===== src/rtl/conv_pkg.sv =====
// Shared constants for the convolution window controller and its datapath.
// Holds the default kernel geometry and the frame-sequencer state encodings.
package conv_pkg;

  localparam int unsigned CONV_SIZE      = 3;
  localparam int unsigned CONV_WIDTH_BIT = 8;

  localparam int unsigned ST_W = 2;

  localparam logic [ST_W-1:0] ST_IDLE   = 2'd0;
  localparam logic [ST_W-1:0] ST_STREAM = 2'd1;
  localparam logic [ST_W-1:0] ST_DRAIN  = 2'd2;
  localparam logic [ST_W-1:0] ST_DONE   = 2'd3;

endpackage


===== src/rtl/conv_line_buffer.sv =====
// One image line of storage: combinational read and synchronous write at a
// shared column address, so a read returns the value from the previous row.
module conv_line_buffer
  import conv_pkg::*;
#(
  parameter int unsigned DEPTH     = 8,
  parameter int unsigned WIDTH_BIT = CONV_WIDTH_BIT
) (
  input  logic                                   clock,
  input  logic                                   i_we,
  input  logic [((DEPTH > 1) ? $clog2(DEPTH) : 1)-1:0] i_addr,
  input  logic [WIDTH_BIT-1:0]                   i_wdata,
  output logic [WIDTH_BIT-1:0]                   o_rdata
);

  logic [WIDTH_BIT-1:0] r_mem [DEPTH];

  assign o_rdata = r_mem[i_addr];

  // Contents need no reset: every column is rewritten before it is consumed.
  always_ff @(posedge clock) begin
    if (i_we) begin
      r_mem[i_addr] <= i_wdata;
    end
  end

endmodule


===== src/rtl/conv_window_ctrl.sv =====
// Streaming SIZE x SIZE window scheduler: line buffers, window register and a
// per-frame sequencer feeding a combinational convolution unit.
module conv_window_ctrl
  import conv_pkg::*;
#(
  parameter int unsigned SIZE      = CONV_SIZE,
  parameter int unsigned WIDTH_BIT = CONV_WIDTH_BIT,
  parameter int unsigned IMG_W     = 8,
  parameter int unsigned IMG_H     = 8
) (
  input  logic                                       clock,
  input  logic                                       nreset,
  input  logic                                       start,
  output logic                                       busy,
  output logic                                       frame_done,
  input  logic signed [WIDTH_BIT-1:0]                in_pixel,
  input  logic                                       in_valid,
  output logic                                       in_ready,
  output logic [SIZE-1:0][SIZE-1:0][WIDTH_BIT-1:0]   win,
  input  logic signed [WIDTH_BIT-1:0]                conv_res,
  output logic signed [WIDTH_BIT-1:0]                out_data,
  output logic                                       out_valid,
  input  logic                                       out_ready
);

  localparam int unsigned COL_W = (IMG_W > 1) ? $clog2(IMG_W) : 1;
  localparam int unsigned ROW_W = (IMG_H > 1) ? $clog2(IMG_H) : 1;

  logic [ST_W-1:0]  r_state;
  logic [ST_W-1:0]  w_next_state;
  logic [COL_W-1:0] r_col;
  logic [ROW_W-1:0] r_row;
  logic             r_busy;
  logic             r_frame_done;
  logic             r_out_valid;
  logic [SIZE-1:0][SIZE-1:0][WIDTH_BIT-1:0] r_win;

  logic w_accept;
  logic w_col_last;
  logic w_last_pix;
  logic w_produce;
  logic w_frame_start;

  logic [WIDTH_BIT-1:0] w_lb_rd  [SIZE-1];
  logic [WIDTH_BIT-1:0] w_new_col [SIZE];

  assign in_ready      = (r_state == ST_STREAM) && (!r_out_valid || out_ready);
  assign w_accept      = in_valid && in_ready;
  assign w_frame_start = (r_state == ST_IDLE) && start;
  assign w_col_last    = (r_col == COL_W'(IMG_W - 1));
  assign w_last_pix    = w_col_last && (r_row == ROW_W'(IMG_H - 1));
  assign w_produce     = (r_row >= ROW_W'(SIZE - 1)) && (r_col >= COL_W'(SIZE - 1));

  assign busy       = r_busy;
  assign frame_done = r_frame_done;
  assign out_valid  = r_out_valid;
  assign win        = r_win;
  assign out_data   = conv_res;

  // Line buffer k holds row r-(SIZE-1-k); each accept shifts column c up a row.
  genvar g_k;
  generate
    for (g_k = 0; g_k < SIZE - 1; g_k++) begin : g_lb
      logic [WIDTH_BIT-1:0] w_wdata;
      if (g_k == SIZE - 2) begin : g_newest
        assign w_wdata = in_pixel;
      end else begin : g_older
        assign w_wdata = w_lb_rd[g_k + 1];
      end

      conv_line_buffer #(
        .DEPTH     (IMG_W),
        .WIDTH_BIT (WIDTH_BIT)
      ) u_line_buffer (
        .clock   (clock),
        .i_we    (w_accept),
        .i_addr  (r_col),
        .i_wdata (w_wdata),
        .o_rdata (w_lb_rd[g_k])
      );

      assign w_new_col[g_k] = w_lb_rd[g_k];
    end
  endgenerate

  assign w_new_col[SIZE-1] = in_pixel;

  // Frame sequencer next state.
  always_comb begin
    w_next_state = r_state;
    case (r_state)
      ST_IDLE: begin
        if (start) w_next_state = ST_STREAM;
      end
      ST_STREAM: begin
        if (w_accept && w_last_pix) w_next_state = ST_DRAIN;
      end
      ST_DRAIN: begin
        if (!r_out_valid || out_ready) w_next_state = ST_DONE;
      end
      ST_DONE: begin
        w_next_state = ST_IDLE;
      end
      default: begin
        w_next_state = ST_IDLE;
      end
    endcase
  end

  always_ff @(posedge clock) begin
    if (!nreset) begin
      r_state      <= ST_IDLE;
      r_busy       <= 1'b0;
      r_frame_done <= 1'b0;
    end else begin
      r_state      <= w_next_state;
      r_busy       <= (w_next_state != ST_IDLE);
      r_frame_done <= (w_next_state == ST_DONE);
    end
  end

  // Raster position of the next pixel to be accepted.
  always_ff @(posedge clock) begin
    if (!nreset) begin
      r_col <= '0;
      r_row <= '0;
    end else if (w_frame_start) begin
      r_col <= '0;
      r_row <= '0;
    end else if (w_accept) begin
      if (w_last_pix) begin
        r_col <= '0;
        r_row <= '0;
      end else if (w_col_last) begin
        r_col <= '0;
        r_row <= r_row + ROW_W'(1);
      end else begin
        r_col <= r_col + COL_W'(1);
      end
    end
  end

  // A new result loads on the same edge an old one retires.
  always_ff @(posedge clock) begin
    if (!nreset) begin
      r_out_valid <= 1'b0;
    end else if (w_accept) begin
      r_out_valid <= w_produce;
    end else if (out_ready) begin
      r_out_valid <= 1'b0;
    end
  end

  always_ff @(posedge clock) begin
    if (!nreset) begin
      r_win <= '0;
    end else if (w_accept) begin
      for (int i = 0; i < int'(SIZE); i++) begin
        for (int j = 0; j < int'(SIZE) - 1; j++) begin
          r_win[i][j] <= r_win[i][j+1];
        end
        r_win[i][SIZE-1] <= w_new_col[i];
      end
    end
  end

endmodule


===== config.mk =====
export PLATFORM = ihp-sg13g2
export DESIGN_NAME = conv_window_ctrl
export DESIGN_NICKNAME = d
export VERILOG_FILES = /design/src/rtl/conv_pkg.sv /design/src/rtl/conv_line_buffer.sv /design/src/rtl/conv_window_ctrl.sv
export SDC_FILE = /design/constraint.sdc
export NUM_CORES = 1
export LEC_CHECK = 0
export ABC_AREA = 1
export ABC_CLOCK_PERIOD_IN_PS = 2000
export BUFFER_PORTS_ARGS = -buffer_cell sg13g2_buf_2
export CORE_ASPECT_RATIO = 0.8
export CORE_MARGIN = 20
export CORE_UTILIZATION = 45
export DETAILED_ROUTE_END_ITERATION = 6
export PLACE_DENSITY = 0.71
export SYNTH_ARGS = -nofsm -noshare
export SYNTH_HDL_FRONTEND = slang
export SYNTH_HIERARCHICAL = 1
export SYNTH_SLANG_ARGS = --single-unit

===== constraint.sdc =====
create_clock -name clock -period 2 [get_ports clock]
set_input_delay 0.4 -clock clock [delete_from_list [all_inputs] [get_ports clock]]
set_output_delay 0.4 -clock clock [all_outputs]
set_load 0.01 [all_outputs]

# Word level (Yosys, flattened, before mapping)
# Memories as Yosys holds them, arrays and structs flattened. A register that Yosys moved wholly into a read port is not among the register bits.
# Cells that the tools add are included.
[classes] n_addsub=2 magnitude_cmp=2 n_eq_ne=6 n_mux=14 bitwise_logic=1 reduce_logical=15
[op_table] operator="$mux W3" n=6
[op_table] operator="$pmux W2 S4" n=1
[op_table] operator="$add A3 B1 Y3 const B" n=2
[op_table] operator="$eq A2 B2 Y1 const B" n=3
[op_table] operator="$eq A3 B3 Y1 const B" n=2
[op_table] operator="$ge A3 B2 Y1 const B" n=2
[op_table] operator="$logic_and A1 B1 Y1" n=6
[op_table] operator="$mux W2" n=3
[op_table] operator="$reduce_bool A2 Y1" n=3
[op_table] operator="$mux W1" n=4
[op_table] operator="$eq A2 B1 Y1 const B" n=1
[op_table] operator="$logic_not A1 Y1" n=2
[op_table] operator="$logic_not A2 Y1" n=1
[op_table] operator="$reduce_and A2 Y1" n=1
[op_table] operator="$reduce_or A2 Y1" n=1
[op_table] operator="$logic_or A1 B1 Y1" n=1
[op_table] operator="$not A1 Y1" n=1
[word_totals] regBits=75 ram_bits=128 input_bits=21 mem_count=2
[memory_table] memory="g_lb[0].u_line_buffer.r_mem" words=8 word_bits=8 read_ports=1 rd_ports_with_merged_regs=1 wr=1 line="conv_line_buffer.sv:16" source="logic [WIDTH_BIT-1:0] r_mem [DEPTH];"
[memory_table] memory="g_lb[1].u_line_buffer.r_mem" words=8 word_bits=8 read_ports=1 rd_ports_with_merged_regs=1 wr=1 line="conv_line_buffer.sv:16"

# Logic depth before layout (Yosys ltp)
[depth] depth_word=8 ltp_mapped=13

# By module
# Netlist, hierarchy kept.
[by_module_without_submodules] mod="conv_line_buffer" n_inst=2 cells_per_inst=364 area_each_um2=5684.5
[by_module_without_submodules] mod="conv_window_ctrl" n_inst=1 cells_per_inst=367 area_each_um2=6702.4

# Worst setup path after synthesis
# No wires, ideal clock.
[synth_path] path_type="in2reg" start="input out_ready" end="memory g_lb[0].u_line_buffer/r_mem[0][0] in the netlist's numbering" t_arrival_ns=1.346 required_ns=1.872 setup_slack_ns=0.526 cell_stages=11 n_path_buf=4 path_cell_list="inv_1 > nand2_2 > nand2_2 > nor2b_2 > buf_8 > buf_16 > buf_4 > nor2b_2 > nand2_2 > buf_2 > o21ai_1"
[synth_between] elab_chain_len=5
[synth_lines] element="start, declared" line="conv_window_ctrl.sv:23" source="input logic out_ready"
[synth_lines] element="$logic_or A1 B1 Y1" line="conv_window_ctrl.sv:47" source="assign in_ready = (r_state == ST_STREAM) && (!r_out_valid || out_ready);"
[synth_lines] element="$logic_and A1 B1 Y1" line="conv_window_ctrl.sv:47"
[synth_lines] element="$logic_and A1 B1 Y1" line="conv_window_ctrl.sv:48" source="assign w_accept = in_valid && in_ready;"
[synth_lines] element="named net w_accept" line="conv_window_ctrl.sv:38" source="logic w_accept;"
[synth_lines] element="$mux W1" line="conv_line_buffer.sv:22" source="if (i_we) begin"
[synth_lines] element="$mux W1 (not written as such)" line="conv_line_buffer.sv:23" source="r_mem[i_addr] <= i_wdata;"
[synth_lines] element="end, declared" line="conv_line_buffer.sv:16"
# The timed path passes the listed nets, and every way through them passes these cells.

# Final worst setup path
[layout_path] start="register r_col[0]" end="memory g_lb[0].u_line_buffer/r_mem[5][5] in the netlist's numbering"
[layout_rtl] element="start, declared" line="conv_window_ctrl.sv:31" source="logic [COL_W-1:0] r_col;"
[layout_rtl] element="start signal, assigned" line="conv_window_ctrl.sv:138" source="r_col <= r_col + COL_W'(1);"
# No word-level cell before the write port.

==> qor.yml <==
antennaDiodeCount: 0
ir_drop_v: 0.0139
via_per_inst: 5.34
cts_setup_buffers: 0
ant_nets: 0
rrSetupSlack_ns: 0.42
seqPwrFrac_pct: 59.6
cts_resized: 0
antenna_found_initial: 0
cts_made_buffers: 32
wl_mm: 32.3
worst_hold_path.num_cells: 2
cts_sinks: 211
drv_fanout: 0
leakage_nw: 1200
drt-metal2-wl_mm: 15.9
synthCells: 1095
p_sw_w: 0.00174
ys_types: 28
status: "completed"
grt_pass1_wl_mm: 50.9
internal_power_w: 0.00848
critPathLaunchType: "flop"
clockBufferDepth: 3
taps: 0
power_frac_comb_pct: 6.5
arrival_ns: 1.76
core_um2: 38900
yosysWarningCount: 5
final_util_pct: 55.2
timing.fmax_mhz: 631
min_period_over_period_pct: 79.2
rows: 46
tightest_slew_ns: 0.310
yosys.area.top_type: "dfrbpq_1"
grt_usage_pct: 7.30
via_count: 7787
grt_pass1_vias: 8064
crit_chain: "buf_1 -> buf_1 -> nand2_1 -> nand3_1 -> nor2b_1 -> nand2_1 -> inv_1 -> o21ai_1"
area_growth_pct: 18.7
swShare_pct: 17.0
num-fill-cells: 2129
min_from: "g_lb[1].u_line_buffer/r_mem[4][4]$_DFFE_PP_"
dr_wl_metal4_um: 664
grt_setup_unrepaired: "false"
final.setup.tns_ns: 0
r2r_start: "r_col[0]$_SDFFE_PP0P_"
path_max_fanout: 7
path_clk_slew_ns: 0.03
fin_skew_ns: 0.0132
slew_headroom_pct: 87.6
nets: 1480
h-tree-depth: 2
root_buffer: "buf_8"
worstReg2RegEnd: "g_lb[0].u_line_buffer/r_mem[5][5]$_DFFE_PP_"
dp_hpwl_mm: 25.5
register_area_um2: 10300
cts_tree: "built"
drive_gt1_share_pct: 11.2
end_kind: "flop"
finalSetupViolCount: 0
synth_common_cells: "dfrbpq_1, o21ai_1, nand2_1"
dr.pass1.iters: 4
post-route-drc-count: 0
initial_core_util_pct: 46.5
required_ns: 2.17
postCtsHoldBufs: 0
finalCriticalPeriod_ns: 1.58
io_buffer_count: 88
globalplace.congestion: 0.469
critPathKind: "flop to flop"
ys.flop_type: "dfrbpq_1"
grt_overflow: 0
min_to: "g_lb[1].u_line_buffer/r_mem[4][4]$_DFFE_PP_"
drt_iter0_drc: 200
max_stage_delay_ns: 0.27
hold_path_class: "flop to flop"
fp.dieArea_um2: 57900
drv_cap: 0
grt_max_degree: 9
ys_ff_latch: 211
die_x_um: 264
netlist_area_um2: 18100
powerDensity_nw_per_um2: 476
die_h_um: 219
io_pins: 105
slowest_stage: "dfrbpq_1"
synth.most_common_cell: "dfrbpq_1"
synth_area_per_cell_um2: 16.5
wl_per_cell_um: 22.1
ys_seq_area_share_pct: 57.2
synth_top_area_share_pct: 57.2
slew_viol_final: 0
ff2ff_path_depth: 8
multi_input_area_um2: 5950
wl_metal3_mm: 15.6
p_clk_share_pct: 33.9
clkLatencyLatePin_ns: 0.30
finalHoldViolCount: 0
synth.area.top_cells: "dfrbpq_1, o21ai_1, nand2_1"
## cells by family after synthesis
logic type,count (synthesis),share of synthesized area (%)
and+or+nand+nor,389,17.4
buffers and inverters,183,9.74
xor gates and xnor gates,1,0.0803
DFF,211,57.2
other,3,0.120
AOI/OAI and AO/OA,308,15.5
## placed cells by master, fill, tap and decap left out
master,synthesis,final
a21oi_1,111,111
a22oi_1,1,1
and2_1,1,1
and3_1,1,1
buf_1,13,97
buf_16,7,29
buf_2,17,90
buf_8,12,5
dfrbpq_1,211,211
inv_1,112,112
inv_2,3,3
inv_4,1,1
inv_8,2,2
nand2_1,195,195
nand2_2,15,15
nand2b_1,13,13
nand2b_2,2,2
nand3_1,52,52
nor2_1,66,66
nor2_2,11,11
nor2b_1,13,13
nor2b_2,3,3
nor3_1,15,15
nor3_2,2,2
o21ai_1,196,196
tiehi,3,211
xnor2_1,1,1
## how the worst max path moves through the flow
stage / from / endpoint / slack, ns / cells after the start
finish: r_col[0]$_SDFFE_PP0P_ / g_lb[0].u_line_buffer/r_mem[5][5]$_DFFE_PP_ / 0.42 / 8
global route: r_col[0]$_SDFFE_PP0P_ / g_lb[0].u_line_buffer/r_mem[6][5]$_DFFE_PP_ / 0.23 / 8
CTS: r_col[0]$_SDFFE_PP0P_ / g_lb[0].u_line_buffer/r_mem[5][5]$_DFFE_PP_ / 0.39 / 8
detailed placement: out_ready / g_lb[0].u_line_buffer/r_mem[5][6]$_DFFE_PP_ / 0.32 / 10
global placement: out_ready / g_lb[1].u_line_buffer/r_mem[5][4]$_DFFE_PP_ / 0.36 / 10
floorplan: out_ready / g_lb[0].u_line_buffer/r_mem[0][0]$_DFFE_PP_ / 0.53 / 11
## flip-flops by register name, summed over array words and instances (netlist names)
name / flops
win: 72
busy: 1
out_valid: 1
g_lb.u_line_buffer/r_mem: 128
r_row: 3
r_state: 2
frame_done: 1
r_col: 3
## through the flow
step | instances | total power, W | instance area, µm² | hold slack (ns) | setup slack (ns)
final | 1459 | 0.0102 | 21500 | 0.285 | 0.416
after global routing | 1459 | 0.0105 | 21500 | 0.263 | 0.233
after CTS | 1459 | 0.0103 | 21500 | 0.258 | 0.385
after detailed placement | 1425 | 0.00680 | 20000 | 0.280 | 0.322
after global placement | 1425 | 0.00678 | 20000 | 0.275 | 0.362
after floorplan | 1303 | 0.00655 | 19600 | 0.266 | 0.526
## routing by layer
layer	global-route usage, %	share of wire [%]	vias to the layer above
Metal5	0	0.099	-
Metal4	0	2.1	2
Metal3	13.0	48	121
Metal2	16.6	49	3420
Metal1	-	-	4244
## cell type report
type / count / area share, %
Tie cell: 211 / 7.14
Clock buffer: 34 / 6.68
Multi-Input combinational cell: 698 / 27.7
Timing Repair Buffer: 187 / 7.09
Sequential cell: 211 / 48.2
Inverter: 118 / 3.16
## critical path: cells and delay by family (launching register included)
kind | cells | cell delay, ns
simple gates | 4 | 0.45
buf+inv | 3 | 0.62
flops | 1 | 0.27
compound gates | 1 | 0.12
## power groups by stage
stage               sequential, W  clock, W  combinational, W
floorplan                 0.00612         0          0.000431
detailed placement        0.00614         0          0.000662
finish                    0.00609   0.00346          0.000663
global route              0.00610   0.00366          0.000759
CTS                       0.00609   0.00352          0.000667
global placement          0.00613         0          0.000650
Note: power is estimated with default switching activity, not from simulation.
